### config.mk
export PLATFORM = asap7
export DESIGN_NAME = mem_access_flat
export DESIGN_NICKNAME = d
export VERILOG_FILES = /design/src/rtl/mem_access_pkg.sv /design/src/rtl/mem_access_if.sv /design/src/rtl/mem_access_load_ext.sv /design/src/rtl/mem_access.sv /design/src/flat_wrapper.sv
export SDC_FILE = /design/constraint.sdc
export NUM_CORES = 1
export LEC_CHECK = 0
export ABC_AREA = 1
export ABC_CLOCK_PERIOD_IN_PS = 212
export BUFFER_PORTS_ARGS = -buffer_cell BUFx2_ASAP7_75t_R
export CAP_MARGIN = 20
export CORE_AREA = 0.8 0.8 15.1 15.3
export CORNER = BC
export CTS_BUF_LIST = BUFx16f_ASAP7_75t_R
export CTS_CLUSTER_SIZE = 30
export DETAILED_ROUTE_END_ITERATION = 10
export DIE_AREA = 0 0 15.9 16.1
export HOLD_SLACK_MARGIN = 12.0
export PLACE_DENSITY = 0.8
export SYNTH_ARGS = -nofsm -noshare
export SYNTH_HDL_FRONTEND = slang
export SYNTH_SLANG_ARGS = --single-unit
### constraint.sdc
# times in ps, capacitances in fF
create_clock -name clk -period 212 [get_ports clk]
set_clock_uncertainty 10 [all_clocks]
set_input_delay 21.2 -clock clk [delete_from_list [all_inputs] [get_ports clk]]
set_output_delay 21.2 -clock clk [all_outputs]
set_load 3 [all_outputs]
### src/rtl/mem_access_pkg.sv
// Shared types for the MEM-stage load/store unit: op encodings, FSM states, helpers.
package mem_access_pkg;

    localparam int unsigned AW   = 32;
    localparam int unsigned DW   = 32;
    localparam int unsigned STRW = 4;

    typedef enum logic [2:0] {
        OP_LB  = 3'd0,
        OP_LBU = 3'd1,
        OP_LH  = 3'd2,
        OP_LHU = 3'd3,
        OP_LW  = 3'd4,
        OP_SB  = 3'd5,
        OP_SH  = 3'd6,
        OP_SW  = 3'd7
    } mem_op_t;

    typedef enum logic [1:0] {
        S_IDLE  = 2'd0,
        S_WAIT  = 2'd1,
        S_DONE  = 2'd2,
        S_DRAIN = 2'd3
    } state_t;

    function automatic logic op_is_store(input logic [2:0] op);
        return op[2] & (op[1] | op[0]);
    endfunction

    function automatic logic op_misaligned(input logic [2:0] op, input logic [1:0] lane);
        logic mis;
        mis = 1'b0;
        case (mem_op_t'(op))
            OP_LH, OP_LHU, OP_SH: mis = lane[0];
            OP_LW, OP_SW:         mis = |lane;
            default:              mis = 1'b0;
        endcase
        return mis;
    endfunction

endpackage

### src/rtl/mem_access_if.sv
// Pipeline-side and data-bus-side signals of the MEM-stage load/store unit.
interface mem_access_if;
    import mem_access_pkg::*;

    logic                  mem_en;
    logic [2:0]            mem_op;
    logic [AW-1:0]         addr;
    logic [DW-1:0]         wdata;
    logic                  flush;
    logic                  dreq;
    logic                  dwe;
    logic [AW-1:0]         daddr;
    logic [STRW-1:0]       dwstrb;
    logic [DW-1:0]         dwdata;
    logic                  dack;
    logic [DW-1:0]         drdata;
    logic [DW-1:0]         rdata;
    logic                  stall;
    logic                  adel;
    logic                  ades;
    logic [AW-1:0]         badvaddr;

    modport slave (
        input  mem_en, mem_op, addr, wdata, flush, dack, drdata,
        output dreq, dwe, daddr, dwstrb, dwdata, rdata, stall, adel, ades, badvaddr
    );

    modport master (
        output mem_en, mem_op, addr, wdata, flush, dack, drdata,
        input  dreq, dwe, daddr, dwstrb, dwdata, rdata, stall, adel, ades, badvaddr
    );
endinterface

### src/rtl/mem_access_load_ext.sv
// Selects the addressed byte/half of a read word and sign- or zero-extends it.
module load_ext
    import mem_access_pkg::*;
(
    input  mem_op_t         op_i,
    input  logic [1:0]      lane_i,
    input  logic [DW-1:0]   drdata_i,
    output logic [DW-1:0]   ext_c_o
);

    logic [7:0]  byte_c;
    logic [15:0] half_c;

    always_comb begin
        byte_c  = drdata_i[7:0];
        half_c  = lane_i[1] ? drdata_i[31:16] : drdata_i[15:0];
        ext_c_o = drdata_i;
        case (lane_i)
            2'd1:    byte_c = drdata_i[15:8];
            2'd2:    byte_c = drdata_i[23:16];
            2'd3:    byte_c = drdata_i[31:24];
            default: byte_c = drdata_i[7:0];
        endcase
        case (op_i)
            OP_LB:   ext_c_o = {{24{byte_c[7]}}, byte_c};
            OP_LBU:  ext_c_o = {24'd0, byte_c};
            OP_LH:   ext_c_o = {{16{half_c[15]}}, half_c};
            OP_LHU:  ext_c_o = {16'd0, half_c};
            default: ext_c_o = drdata_i;
        endcase
    end

endmodule

### src/rtl/mem_access.sv
// MEM-stage load/store unit: issues one data-bus request per access, stalls the
// pipeline until completion, and handles misalignment, flush and drain.
module mem_access
    import mem_access_pkg::*;
(
    input  logic         clk,
    input  logic         reset,
    mem_access_if.slave  bus
);

    state_t               state_q, state_d;
    logic                 dreq_q, dreq_d;
    logic                 dwe_q, dwe_d;
    logic [AW-1:0]        daddr_q, daddr_d;
    logic [STRW-1:0]      dwstrb_q, dwstrb_d;
    logic [DW-1:0]        dwdata_q, dwdata_d;
    logic [DW-1:0]        rdata_q, rdata_d;
    mem_op_t              op_q, op_d;
    logic [1:0]           lane_q, lane_d;

    mem_op_t              op_c;
    logic                 misalign_c;
    logic                 issue_c;
    logic                 stall_c;
    logic [STRW-1:0]      strb_c;
    logic [DW-1:0]        wdat_c;
    logic [DW-1:0]        ext_c;

    assign op_c       = mem_op_t'(bus.mem_op);
    assign misalign_c = bus.mem_en && op_misaligned(bus.mem_op, bus.addr[1:0]);
    assign issue_c    = (state_q == S_IDLE) && bus.mem_en && !misalign_c && !bus.flush;

    // Extension uses the op and lane captured at issue, not the live pipeline inputs.
    load_ext u_load_ext (
        .op_i     (op_q),
        .lane_i   (lane_q),
        .drdata_i (bus.drdata),
        .ext_c_o  (ext_c)
    );

    // Store lane strobes and replicated write data.
    always_comb begin
        strb_c = '0;
        wdat_c = '0;
        case (op_c)
            OP_SB: begin
                strb_c = 4'b0001 << bus.addr[1:0];
                wdat_c = {4{bus.wdata[7:0]}};
            end
            OP_SH: begin
                strb_c = bus.addr[1] ? 4'b1100 : 4'b0011;
                wdat_c = {2{bus.wdata[15:0]}};
            end
            OP_SW: begin
                strb_c = 4'b1111;
                wdat_c = bus.wdata;
            end
            default: ;
        endcase
    end

    always_comb begin
        state_d  = state_q;
        dreq_d   = dreq_q;
        dwe_d    = dwe_q;
        daddr_d  = daddr_q;
        dwstrb_d = dwstrb_q;
        dwdata_d = dwdata_q;
        rdata_d  = rdata_q;
        op_d     = op_q;
        lane_d   = lane_q;
        stall_c  = 1'b0;
        case (state_q)
            S_IDLE: begin
                if (issue_c) begin
                    dreq_d   = 1'b1;
                    dwe_d    = op_is_store(bus.mem_op);
                    daddr_d  = {bus.addr[AW-1:2], 2'b00};
                    dwstrb_d = strb_c;
                    dwdata_d = wdat_c;
                    op_d     = op_c;
                    lane_d   = bus.addr[1:0];
                    stall_c  = 1'b1;
                    state_d  = S_WAIT;
                end
            end
            S_WAIT: begin
                stall_c = 1'b1;
                if (bus.flush) begin
                    if (bus.dack) begin
                        dreq_d  = 1'b0;
                        state_d = S_IDLE;
                    end else begin
                        state_d = S_DRAIN;
                    end
                end else if (bus.dack) begin
                    if (!op_is_store(op_q)) begin
                        rdata_d = ext_c;
                    end
                    dreq_d  = 1'b0;
                    state_d = S_DONE;
                end
            end
            S_DONE: begin
                state_d = S_IDLE;
            end
            S_DRAIN: begin
                // A flushed request must still complete on the bus; only the new instruction waits.
                stall_c = bus.mem_en;
                if (bus.dack) begin
                    dreq_d  = 1'b0;
                    state_d = S_IDLE;
                end
            end
        endcase
    end

    always_ff @(posedge clk) begin
        if (reset) begin
            state_q  <= S_IDLE;
            dreq_q   <= 1'b0;
            dwe_q    <= 1'b0;
            daddr_q  <= '0;
            dwstrb_q <= '0;
            dwdata_q <= '0;
            rdata_q  <= '0;
            op_q     <= OP_LB;
            lane_q   <= 2'd0;
        end else begin
            state_q  <= state_d;
            dreq_q   <= dreq_d;
            dwe_q    <= dwe_d;
            daddr_q  <= daddr_d;
            dwstrb_q <= dwstrb_d;
            dwdata_q <= dwdata_d;
            rdata_q  <= rdata_d;
            op_q     <= op_d;
            lane_q   <= lane_d;
        end
    end

    assign bus.dreq     = dreq_q;
    assign bus.dwe      = dwe_q;
    assign bus.daddr    = daddr_q;
    assign bus.dwstrb   = dwstrb_q;
    assign bus.dwdata   = dwdata_q;
    assign bus.rdata    = rdata_q;
    assign bus.stall    = stall_c;
    assign bus.adel     = misalign_c && (state_q == S_IDLE) && !op_is_store(bus.mem_op);
    assign bus.ades     = misalign_c && (state_q == S_IDLE) && op_is_store(bus.mem_op);
    assign bus.badvaddr = bus.addr;

endmodule

### src/flat_wrapper.sv
// flat-port wrapper written by rule: the top's interface ports become plain ports
module mem_access_flat import mem_access_pkg::*;
  (clk, reset, bus_mem_en, bus_mem_op, bus_addr, bus_wdata, bus_flush, bus_dack, bus_drdata, bus_dreq, bus_dwe, bus_daddr, bus_dwstrb, bus_dwdata, bus_rdata, bus_stall, bus_adel, bus_ades, bus_badvaddr);
  mem_access_if bus_i ();
  input  logic clk;
  input  logic reset;
  input wire logic [$bits(bus_i.mem_en)-1:0] bus_mem_en;
  input wire logic [$bits(bus_i.mem_op)-1:0] bus_mem_op;
  input wire logic [$bits(bus_i.addr)-1:0] bus_addr;
  input wire logic [$bits(bus_i.wdata)-1:0] bus_wdata;
  input wire logic [$bits(bus_i.flush)-1:0] bus_flush;
  input wire logic [$bits(bus_i.dack)-1:0] bus_dack;
  input wire logic [$bits(bus_i.drdata)-1:0] bus_drdata;
  output wire logic [$bits(bus_i.dreq)-1:0] bus_dreq;
  output wire logic [$bits(bus_i.dwe)-1:0] bus_dwe;
  output wire logic [$bits(bus_i.daddr)-1:0] bus_daddr;
  output wire logic [$bits(bus_i.dwstrb)-1:0] bus_dwstrb;
  output wire logic [$bits(bus_i.dwdata)-1:0] bus_dwdata;
  output wire logic [$bits(bus_i.rdata)-1:0] bus_rdata;
  output wire logic [$bits(bus_i.stall)-1:0] bus_stall;
  output wire logic [$bits(bus_i.adel)-1:0] bus_adel;
  output wire logic [$bits(bus_i.ades)-1:0] bus_ades;
  output wire logic [$bits(bus_i.badvaddr)-1:0] bus_badvaddr;
  assign bus_i.mem_en = bus_mem_en;
  assign bus_i.mem_op = bus_mem_op;
  assign bus_i.addr = bus_addr;
  assign bus_i.wdata = bus_wdata;
  assign bus_i.flush = bus_flush;
  assign bus_i.dack = bus_dack;
  assign bus_i.drdata = bus_drdata;
  assign bus_dreq = bus_i.dreq;
  assign bus_dwe = bus_i.dwe;
  assign bus_daddr = bus_i.daddr;
  assign bus_dwstrb = bus_i.dwstrb;
  assign bus_dwdata = bus_i.dwdata;
  assign bus_rdata = bus_i.rdata;
  assign bus_stall = bus_i.stall;
  assign bus_adel = bus_i.adel;
  assign bus_ades = bus_i.ades;
  assign bus_badvaddr = bus_i.badvaddr;
  mem_access u_core (.clk(clk), .reset(reset), .bus(bus_i));
endmodule
# Word level (Yosys, flattened, before mapping)
# Cells that the tools add are included.
# Widths: inputs -> output; s select.
dict set report classes {
  n_eq_ne 19
  shifts 1
  n_mux 18
  n_bitwise 6
  n_reduce_logical 21
}
# operator count
set ops {}
lappend ops {{$pmux 32 s4} 1}
lappend ops {{$pmux 32 s3} 1}
lappend ops {{$pmux 8 s3} 1}
lappend ops {{$mux 16} 1}
lappend ops {{$eq 3x2->1 const B} 4}
lappend ops {{$eq 3x3->1 const B} 4}
lappend ops {{$pmux 4 s3} 1}
lappend ops {{$mux 2} 5}
lappend ops {{$eq 2x2->1 const B} 4}
lappend ops {{$pmux 2 s4} 1}
lappend ops {{$logic_and 1x1->1} 7}
lappend ops {{$reduce_and 3->1} 2}
lappend ops {{$reduce_or 2->1} 3}
lappend ops {{$eq 2x1->1 const B} 2}
lappend ops {{$mux 4} 1}
lappend ops {{$ne 2x1->1 const B} 2}
lappend ops {{$pmux 1 s2} 2}
lappend ops {{$reduce_and 4->1} 1}
lappend ops {{$shl 1x2->4 const A} 1}
lappend ops {{$eq 3x1->1 const B} 1}
lappend ops {{$logic_not 1->1} 3}
lappend ops {{$logic_not 3->1} 1}
lappend ops {{$mux 1} 3}
lappend ops {{$ne 3x3->1 const B} 1}
lappend ops {{9 further kinds} 12}
dict set report totals {
  reg_bits 107
  inputBits 104
  output_inout_bits 137
  wordCells 74
}

# Longest topological paths before layout
# Gate-level depths: netlist (run 1).
dict set report logic_depth {
  word_depth 9
  mapped_depth 9
  mapped_depth_nobuf 8
}

# Hierarchy
# Synthesis (run 1) repeated with hierarchy kept, for this count alone.
dict set report unflattened {
  hier_cells 812
  hier_area_um2 94.420
}
# mod n_inst cells_each area_per_inst_um2 seq_area_each_um2
set modules_own_cells {}
lappend modules_own_cells {mem_access 1 646 76.676 31.201}
lappend modules_own_cells {load_ext 1 166 17.744 0.000}

# Least setup slack after synthesis (run 1)
# OpenSTA, ideal clock, no wires.
dict set report synth_path {
  path_type {register -> register}
  startpoint {reg u_core.lane_q[1]}
  endpoint {reg u_core.rdata_q[20] (netlist: u_core.bus.rdata[20])}
  setup_ps 14.8
  t_arrival_ps 190.5
  required_time_ps 187.2
  setup_slack_ps -3.3
  stages_incl_launch_ff 10
  path_buffers 2
  synth_period_minus_slack_ps 215.3
  path_cell_list {DFFHQNx1 > BUFx3 > INVx3 > NAND2x1 > NOR2x1 > NOR2x1 > AOI21x1 > OAI21x1 > BUFx6f > AOI21x1}
}
dict set report synth_via {
  elab_chain_len 3
  elab_cells_between_ends 6
  classes_between {eq/ne: 3; mux: 3}
}
# element line_no
set synth_lines {}
lappend synth_lines {{start: declaration} mem_access.sv:19} ;# logic [1:0] lane_q, lane_d;
lappend synth_lines {{start signal: assignment} mem_access.sv:138} ;# lane_q <= lane_d;
lappend synth_lines {{$eq 2x2->1 or $eq 2x1->1 (tied branches)} mem_access_load_ext.sv:18} ;# case (lane_i)
lappend synth_lines {{$pmux 8 s3} mem_access_load_ext.sv:18}
lappend synth_lines {{$pmux 32 s4 *} mem_access_load_ext.sv:24} ;# case (op_i)
lappend synth_lines {{end signal: assignment} mem_access.sv:136} ;# rdata_q <= rdata_d;
lappend synth_lines {{end: declaration} mem_access.sv:17} ;# logic [DW-1:0] rdata_q, rdata_d;
# Every way passes the cells marked *; elsewhere a longest branch is shown, timed or not.
# A chain may end at the register's enable or synchronous reset.

# Final worst setup path (run 1)
dict set report layout_path {
  startpoint {reg u_core.state_q[1]}
  endpoint {out bus_stall}
}
dict set report layout_via {
  elab_chain_len 6
  elab_cells_between_ends 8
  classes_between {eq/ne: 2; mux: 2; reduce/logical: 4}
}
# element line_no
set layout_lines {}
lappend layout_lines {{start: declaration} mem_access.sv:11} ;# state_t state_q, state_d;
lappend layout_lines {{start signal: assignment} mem_access.sv:130} ;# state_q <= state_d;
lappend layout_lines {{$logic_not 2->1} {mem_access.sv:31, mem_access.sv:73}}
lappend layout_lines {{$logic_and 1x1->1 (3 in a row)} mem_access.sv:31} ;# assign issue_c = (state_q == S_IDLE) && bus.mem_en && !misalign_c && !bus.flush;
lappend layout_lines {{$mux 1} mem_access.sv:75} ;# if (issue_c) begin
lappend layout_lines {{$pmux 1 s3 *} mem_access.sv:73} ;# case (state_q)
lappend layout_lines {{end: declaration} flat_wrapper.sv:20} ;# output wire logic [$bits(bus_i.stall)-1:0] bus_stall;
# Marks and branches as above.

==> impl_metrics.toml, run 1 <==
[global_routing]
grtUsageTotal = 0.120
busiest_layer = "M2"
use_m3 = 0.254
grt_pass1_vias = 8443
grt_first_pass_wirelength_um = 4010
grt_overflow = 0
globalRoutem4Util = 0.0412
m2_usage = 0.257
grt_max_degree = 68

[finish]
area_growth_pct = 39.9
final_common_cell = "BUFx2"
num_antenna_cells = 0
ff_latch_area_um2 = 31.2
fin_cells = 1347
fin_area_um2 = 135
multi_input_area_um2 = 52.6
final_cell_mix = "458 x BUFx2, 133 x AOI21x1, 131 x OAI21x1"
utilization = 0.660
fillerInstances = 928
drive_gt1_frac = 0.441
fin_nets = 1340

[sta]
max_freq_ghz = 4.76
rsz0062_at_grt = "true"
fin_crit_ps = 210
slew_headroom = 0.329
finalHoldViolations = 0
tightestPinTransition_ps = 215
fin_crit_sh = 0.990
setup_viol = 0
finalMaxSlewViolations = 0
setup_ws_ps = 2.06

[logic_synthesis]
ys_seq_elements = 107
yosys.cell_types.count = 27
yosysWarnings = 1
syn_area_per_cell_um2 = 0.117
synth.cell_area_um2 = 96.3
yosysSeqAreaShare = 0.324
synthCells = 822

[place]
dp_hpwl_um = 1670
placed_cell_area_um2 = 114
gp_congestion = 0.561
numPortBuffers = 238
dp_cells = 1106
place_ws_ps = 13.2

[setup_path]
critPathLaunchType = "flip-flop"
cp_data_arrival_time_ps = 179
worst-path-max-fanout = 3
required_ps = 181
path_class = "reg2out"
r2r_start = "u_core.state_q[1]"
worst-r2r-setup-slack_ps = 5
end_kind = "output pin"
timing.critical_path.from = "u_core.state_q[1]"

[hold_path]
worstHoldStart = "bus_addr[5]"
hp-class = "in2reg"

[clock_tree]
cts_made_buffers = 9
cts_max_level = 3
clockBufferDepth = 2
cts_tree = "done"
clk_pin_slew_ps = 13
clk_latency_ps = 39
cts.sinks = 107
cts-root-buf = "BUFx16f"

[drt]
wirelength_um = 2510
vias_per_cell = 6.44
first_iter_violations = 162
first_pass_iters = 3
postRouteAntennaNets = 0
vias = 8671
wl_m4_um = 311
drc = 0
wire_per_inst_um = 1.87
wl_m2_um = 836
m3_wirelength_um = 1270

[floorplanning]
die_y_um = 16.1
fp-row-count = 53
die_area_um2 = 256
io-pin-count = 241
core-area_um2 = 204
die_w_um = 15.9
start_util = 0.472

[pwr]
power_density_mw_per_mm2 = 16000
p_leak_uw = 0.0859
vdd_drop_max_mv = 6.41

[run]
cap_violations = 0

[outcome]
status = "complete, no violations"
[per-layer routing]
layer	part of all wire	vias to the layer above
M7	0	-
M6	0	0
M5	0.037	0
M4	0.12	139
M3	0.51	600
M2	0.33	4503
M1	-	3429
[final timing paths]
kind,endpoint,cells after the start
min,u_core.bus.daddr[5],5
max reg2reg,u_core.bus.daddr[30],7
max,bus_stall,7
min reg2reg,u_core.bus.dreq,1
[synth_stat cells]
library cell  count  share of area
AOI21x1         133           0.16
OAI21x1         131           0.16
INVx1           129          0.059
DFFHQNx1        107           0.32
NAND2x1         105          0.095
BUFx2            88          0.067
NOR2x1           43          0.039
AND2x2           14          0.013
AND3x1           13          0.012
AO22x1           12          0.016
AO21x1            9         0.0082
OA211x2           9          0.011
OA21x2            7         0.0074
AOI22x1           5         0.0076
NOR3x1            3         0.0050
BUFx3             2         0.0018
NAND3x1           2         0.0033
AND4x1            1         0.0011
AO32x1            1         0.0012
BUFx6f            1         0.0015
INVx2             1        0.00061
INVx3             1        0.00076
NAND2x2           1         0.0015
NOR2x2            1         0.0015
OR4x1             1         0.0011
TIELOx1           1        0.00045
XOR2x2            1         0.0017
[stage by stage]
step | hold WS (ps) | power, uW | setup TNS, ps
after floorplan | 15.5 | 1190 | 0
after global placement | 26.3 | 1320 | 0
after detailed placement | 26.3 | 1320 | 0
after CTS | 12.1 | 2150 | 0
after global routing | 13.0 | 2200 | -5.07
final | 13.3 | 2150 | 0
[layout make-up]
type / count / share of cell area
clock buffer: 9 / 0.0214
clock inverter: 7 / 0.00996
inverter: 131 / 0.0434
multi-input combinational: 492 / 0.391
sequential: 107 / 0.232
tap: 106 / 0.0230
tie: 2 / 0.000650
timing repair buffer: 493 / 0.279
[state kept, by name, summed over array words and instances, names as in the netlist]
name	cells
u_core.bus.daddr	30
u_core.bus.dwstrb	4
u_core.state_q	2
u_core.lane_q	2
u_core.bus.dwdata	32
u_core.bus.dreq	1
u_core.op_q	3
u_core.bus.rdata	32
u_core.bus.dwe	1
[logic make-up (layout without fill, tap and decap cells)]
| kind of cell | count (synthesis) | count (layout) | synth area share |
|---|---|---|---|
| AND/OR/NAND/NOR | 184 | 184 | 0.172 |
| XOR/XNOR | 1 | 1 | 0.00167 |
| AO/OA/AOI/OAI | 307 | 307 | 0.371 |
| flip-flops | 107 | 107 | 0.324 |
| other | 1 | 2 | 0.000454 |
| buffers and inverters | 222 | 640 | 0.130 |
[power breakdown]
group / total, uW / switching [uW] / internal (uW)
Sequential: 819 / 10.5 / 808
Combinational: 578 / 338 / 241
Clock: 755 / 342 / 413
Total: 2150 / 690 / 1460
[what timing repair did]
| action | CTS | global route |
|---|---|---|
| hold buffers | 221 | 0 |
| resized for setup | 1 | 5 |
| gates cloned | 0 | 0 |
| hold endpoints to repair | 99 | 0 |
| setup endpoints to repair | 1 | 18 |
| setup buffers | 2 | 2 |
| pin swaps | 1 | 3 |
[critical path, cell delays in order (launching register included)]
cell and delay [ps]:
DFFHQNx1 40, AND3x1 22, AND2x2 17, INVx3 7, NOR2x2 13, INVx2 10, NAND2x1 12, BUFx3 16
No activity file was read; power rests on OpenSTA's default activity.
==> inputs of run 2 (changes only) <==
--- a/config.mk
+++ b/config.mk
@@ -9,14 +9,15 @@
 export ABC_CLOCK_PERIOD_IN_PS = 212
 export BUFFER_PORTS_ARGS = -buffer_cell BUFx2_ASAP7_75t_R
 export CAP_MARGIN = 20
-export CORE_AREA = 0.8 0.8 15.1 15.3
+export CORE_AREA = 0.8 0.8 15.3 15.5
 export CORNER = BC
 export CTS_BUF_LIST = BUFx16f_ASAP7_75t_R
 export CTS_CLUSTER_SIZE = 30
 export DETAILED_ROUTE_END_ITERATION = 10
-export DIE_AREA = 0 0 15.9 16.1
+export DIE_AREA = 0 0 16.1 16.3
 export HOLD_SLACK_MARGIN = 12.0
-export PLACE_DENSITY = 0.8
+export PLACE_DENSITY = 0.79
+export RECOVER_POWER = 50
 export SYNTH_ARGS = -nofsm -noshare
 export SYNTH_HDL_FRONTEND = slang
 export SYNTH_SLANG_ARGS = --single-unit
==> run 2 against run 1 <==
Effect of this change:
- the flow now finishes with violations (negative setup slack)
- first-iteration DRC count grew 8.0%
- sequential power is essentially flat
- fmax shrank 4.1%
- flip-flop and latch count is the same
- critical path type is now reg2reg
- largest power group unchanged
==> impl_metrics.toml, run 2 (same netlist as run 1, synthesis figures left out) <==
[floorplanning]
start_util = 0.456
core-area_um2 = 211
die_w_um = 16.1
die_area_um2 = 262
die_y_um = 16.3
io-pin-count = 241
fp-row-count = 54

[sta]
max_freq_ghz = 4.57
finalMaxSlewViolations = 0
fin_crit_sh = 1.03
finalHoldViolations = 0
rsz0062_at_grt = "true"
fin_crit_ps = 219
setup_viol = 20
tightestPinTransition_ps = 218
setup_ws_ps = -6.89
tns_ps = -78.9
slew_headroom = 0.319

[setup_path]
cp_data_arrival_time_ps = 240
worst-path-max-fanout = 66
path_class = "reg2reg"
end_kind = "flip-flop"
required_ps = 233
critPathLaunchType = "flip-flop"

[finish]
final_common_cell = "BUFx2"
fin_nets = 1334
multi_input_area_um2 = 52.7
area_growth_pct = 39.0
drive_gt1_frac = 0.439
fillerInstances = 984
final_cell_mix = "449 x BUFx2, 133 x AOI21x1, 131 x OAI21x1"
utilization = 0.634
num_antenna_cells = 0
ff_latch_area_um2 = 31.2

[drt]
first_pass_iters = 4
first_iter_violations = 175
vias = 8557
drc = 0
wire_per_inst_um = 1.83
vias_per_cell = 6.37
postRouteAntennaNets = 0
wirelength_um = 2450

[clock_tree]
clk_pin_slew_ps = 11
cts_tree = "done"
cts-root-buf = "BUFx16f"
cts.sinks = 107
clk_latency_ps = 39
cts_max_level = 3
clockBufferDepth = 2
cts_made_buffers = 9

[outcome]
violations = "negative setup slack"
status = "finished with violations"

[global_routing]
grt_overflow = 0
grt_first_pass_wirelength_um = 3920
grt_pass1_vias = 8262
grt_max_degree = 68
grtUsageTotal = 0.114

[place]
dp_hpwl_um = 1680
gp_congestion = 0.566
numPortBuffers = 238

[pwr]
p_leak_uw = 0.0847
power_density_mw_per_mm2 = 15900
vdd_drop_max_mv = 6.50
power.total_uw = 2130

[run]
cap_violations = 0

[hold_path]
hp-class = "in2reg"
## run 2: cell count changes in the layout (fill, tap and decap cells not counted), sizes merged
| cell | before | now |
|---|---|---|
| INV | 135 | 136 |
| BUF | 502 | 496 |
| CKINVDC | 3 | 2 |
## run 2: per-layer routing
layer,vias up,wire length [um],GRT usage
M4,126,317,0.0423
M5,0,100,0.0304
M7,-,0,0
M3,642,1220,0.239
M1,3417,-,-
M6,0,0,0
M2,4372,811,0.241
## run 2: power breakdown
group / leakage, uW / switching, uW / internal [uW]
sequential: 0.0176 / 10.7 / 808
clock: 0.00342 / 334 / 409
combinational: 0.0637 / 335 / 237
## run 2: stage by stage
stage / hold WS, ps / setup slack (ps) / cells / cell area, um^2
6_report: 13.2 / -6.89 / 1343 / 134
5_1_grt: 13.7 / -2.63 / 1343 / 134
4_1_cts: 12.0 / 2.84 / 1342 / 134
3_5_place_dp: 26.9 / 7.45 / 1114 / 114
3_3_place_gp: 26.4 / 10.6 / 1114 / 114
2_1_floorplan: 15.5 / 0.101 / 823 / 96.5
## run 2: worst paths after layout
path	startpoint	endpoint	slack [ps]	depth (start not counted)
hold reg to reg	u_core.bus.dreq	u_core.bus.dreq	28	1
setup / recovery	u_core.state_q[0]	u_core.bus.daddr[6]	-7	6
hold / removal	bus_addr[7]	u_core.bus.daddr[7]	13	5
setup reg to reg	u_core.state_q[0]	u_core.bus.daddr[6]	-7	6
## run 2: critical path, stage by stage (launching register included)
cell and delay, ps:
DFFHQNx1 41, AND3x4 24, AND2x2 16, INVx2 10, BUFx24 26, OAI21x1 29
AOI21x1 12
## run 2: what timing repair did
action / CTS / global route
endpoints found under the setup margin: 1 / 31
endpoints found under the hold margin: 99 / 0
pin swaps: 0 / 1
setup buffers: 2 / 1
resized for setup: 4 / 3
hold buffers: 210 / 0
## run 2: layout make-up
type,instances,share of cell area
sequential,107,0.233
multi-input combinational,492,0.394
tie,2,0.000654
timing repair buffer,487,0.276
tap,108,0.0235
clock inverter,7,0.00795
clock buffer,9,0.0216
inverter,131,0.0438
==> inputs of run 3 (changes only) <==
--- a/config.mk
+++ b/config.mk
@@ -9,12 +9,12 @@
 export ABC_CLOCK_PERIOD_IN_PS = 212
 export BUFFER_PORTS_ARGS = -buffer_cell BUFx2_ASAP7_75t_R
 export CAP_MARGIN = 20
-export CORE_AREA = 0.8 0.8 15.3 15.5
+export CORE_AREA = 0.8 0.8 12.6 18.7
 export CORNER = BC
 export CTS_BUF_LIST = BUFx16f_ASAP7_75t_R
 export CTS_CLUSTER_SIZE = 30
 export DETAILED_ROUTE_END_ITERATION = 10
-export DIE_AREA = 0 0 16.1 16.3
+export DIE_AREA = 0 0 13.4 19.5
 export HOLD_SLACK_MARGIN = 12.0
 export PLACE_DENSITY = 0.79
 export RECOVER_POWER = 50
==> run 3 against run 2 <==
Effect of this change:
- the flow now finishes without violations
- largest cell class unchanged
- wire length grew 6.0%
- critical path type unchanged
- clock-buffer cell count grew 1
- final cell count is 2.5% higher
- via count is 2.5% higher
- largest power group unchanged
==> impl_metrics.toml, run 3 (same netlist as run 1, synthesis figures left out) <==
[drt]
drc = 0
postRouteAntennaNets = 0
first_pass_iters = 4
m3_wirelength_um = 1430
wl_m4_um = 270
vias_per_cell = 6.38
vias = 8773
first_iter_violations = 88
wl_m2_um = 758
wire_per_inst_um = 1.89
wirelength_um = 2600

[sta]
finalHoldViolations = 0
max_freq_ghz = 4.79
finalMaxSlewViolations = 0
fin_crit_sh = 0.984
tightestPinTransition_ps = 133
slew_headroom = 0.583
fin_crit_ps = 209
tns_ps = 0
setup_viol = 0
rsz0062_at_grt = "false"

[floorplanning]
die_area_um2 = 261
io-pin-count = 241
start_util = 0.459
die_w_um = 13.4
die_y_um = 19.5
fp-row-count = 66
core-area_um2 = 210

[pwr]
p_clk_frac = 0.358
swShare = 0.314
p_leak_uw = 0.0867
p_switching_uw = 685
power_density_mw_per_mm2 = 16100
vdd_drop_max_mv = 7.01
pwr-share-comb = 0.267
seq_power_share = 0.375
p_int_uw = 1500

[setup_path]
crit_buf_inv = 4
crit_slowest_cell = "DFFHQNx1"
timing.critical_path.from = "u_core.state_q[0]"
worst-r2r-setup-slack_ps = 3
cp_data_arrival_time_ps = 224
end_kind = "flip-flop"
r2r_start = "u_core.state_q[0]"
worst-path-max-fanout = 23
path_class = "reg2reg"
slowest_delay_ps = 40
reg2reg_depth = 9
path_cells = "AND3x2, AND2x2, INVx3, NOR2x2, BUFx6f, BUFx10, NAND2x1, BUFx2, AOI21x1"
critPathLaunchType = "flip-flop"
critical_path_depth = 9
rr_endpoint = "u_core.bus.daddr[6]"
critical-path-top-delay-family = "simple AND/OR/NAND/NOR gates"
required_ps = 228
cp-endpoint = "u_core.bus.daddr[6]"

[clock_tree]
cts_tree = "done"
cts_made_buffers = 9
cts.sinks = 107
clk_pin_slew_ps = 12
clk_latency_ps = 40
cts-root-buf = "BUFx16f"
cts_max_level = 3
clockBufferDepth = 2

[finish]
final_common_cell = "BUFx2"
fillerInstances = 979
area_growth_pct = 40.9
utilization = 0.647
multi_input_area_um2 = 52.7
num_antenna_cells = 0
drive_gt1_frac = 0.445
ff_latch_area_um2 = 31.2
final_cell_mix = "456 x BUFx2, 133 x AOI21x1, 131 x OAI21x1"
fin_nets = 1343

[place]
gp_congestion = 0.582
dp_hpwl_um = 1770
numPortBuffers = 238

[hold_path]
hp-class = "in2reg"

[global_routing]
grt_pass1_vias = 8645
grtUsageTotal = 0.122
grt_first_pass_wirelength_um = 4100
grt_overflow = 0
grt_max_degree = 67

[run]
cap_violations = 0

[outcome]
status = "complete, no violations"
run 3: changes by cell type in the layout (fill, tap and decap cells not counted), moves of 2 or more:
| cell | change |
|---|---|
| BUFx6f | +3 |
| BUFx10 | +2 |
| INVx3 | +2 |
| INVx5 | -2 |
| INVx6 | +2 |
| BUFx2 | +7 |
| BUFx3 | -3 |
run 3: worst min path at each step:
stage	start	endpoint	slack, ps	cells after the start
finish	reset	u_core.bus.dwdata[20]	13	3
global route	bus_wdata[19]	u_core.bus.dwdata[19]	13	5
CTS	bus_addr[2]	u_core.bus.daddr[2]	12	5
detailed placement	u_core.bus.dreq	u_core.bus.dreq	27	1
global placement	u_core.bus.dreq	u_core.bus.dreq	26	1
floorplan	bus_drdata[7]	u_core.bus.rdata[7]	16	2
run 3: power groups by stage:
stage | Clock, uW | Sequential (uW) | Combinational (uW)
6_report | 781 | 819 | 583
5_1_grt | 803 | 819 | 604
4_1_cts | 782 | 820 | 572
3_5_place_dp | 0 | 843 | 483
3_3_place_gp | 0 | 843 | 481
2_1_floorplan | 0 | 841 | 351
run 3: cell type report:
cell class / instances / area share
multi-input cells: 492 / 0.388
repair buffers: 496 / 0.280
flip-flops and latches: 107 / 0.230
inverters: 131 / 0.0432
well taps: 132 / 0.0284
clock buffers: 10 / 0.0237
clock inverters: 6 / 0.00559
tie cells: 2 / 0.000645
run 3: worst register-to-register path: stages (launching register included):
cell,delay [ps]
DFFHQNx1,40
AND3x2,24
AND2x2,17
INVx3,7
NOR2x2,10
BUFx6f,16
BUFx10,18
NAND2x1,28
BUFx2,16
AOI21x1,8
run 3: timing repair:
| action | in CTS | in global routing |
|---|---|---|
| setup endpoints to repair | 1 | 34 |
| hold buffers | 218 | 0 |
| endpoints found under the hold margin | 101 | 0 |
| setup buffers | 3 | 3 |
| pin swaps | 1 | 3 |
| gates resized for setup | 2 | 10 |
run 3: metrics by stage:
| step | std cells | hold slack, ps | worst slack (ps) | cell area (um^2) | total power, uW |
|---|---|---|---|---|---|
| after CTS | 1373 | 12.1 | 3.63 | 135 | 2170 |
| after global routing | 1376 | 12.6 | 1.22 | 136 | 2230 |
| final | 1376 | 12.6 | 3.40 | 136 | 2180 |
| after detailed placement | 1136 | 26.6 | 12.5 | 115 | 1330 |
| after global placement | 1136 | 26.2 | 15.0 | 115 | 1320 |
| after floorplan | 823 | 15.5 | 0.101 | 96.5 | 1190 |
run 3: layer usage:
metal | part of all wire | vias up | GRT usage
M2 | 0.29 | 4509 | 0.223
M5 | 0.056 | 2 | 0.0421
M3 | 0.55 | 655 | 0.281
M1 | - | 3435 | -
M6 | 0 | 2 | 0
M7 | 0 | - | 0
M4 | 0.10 | 170 | 0.0411
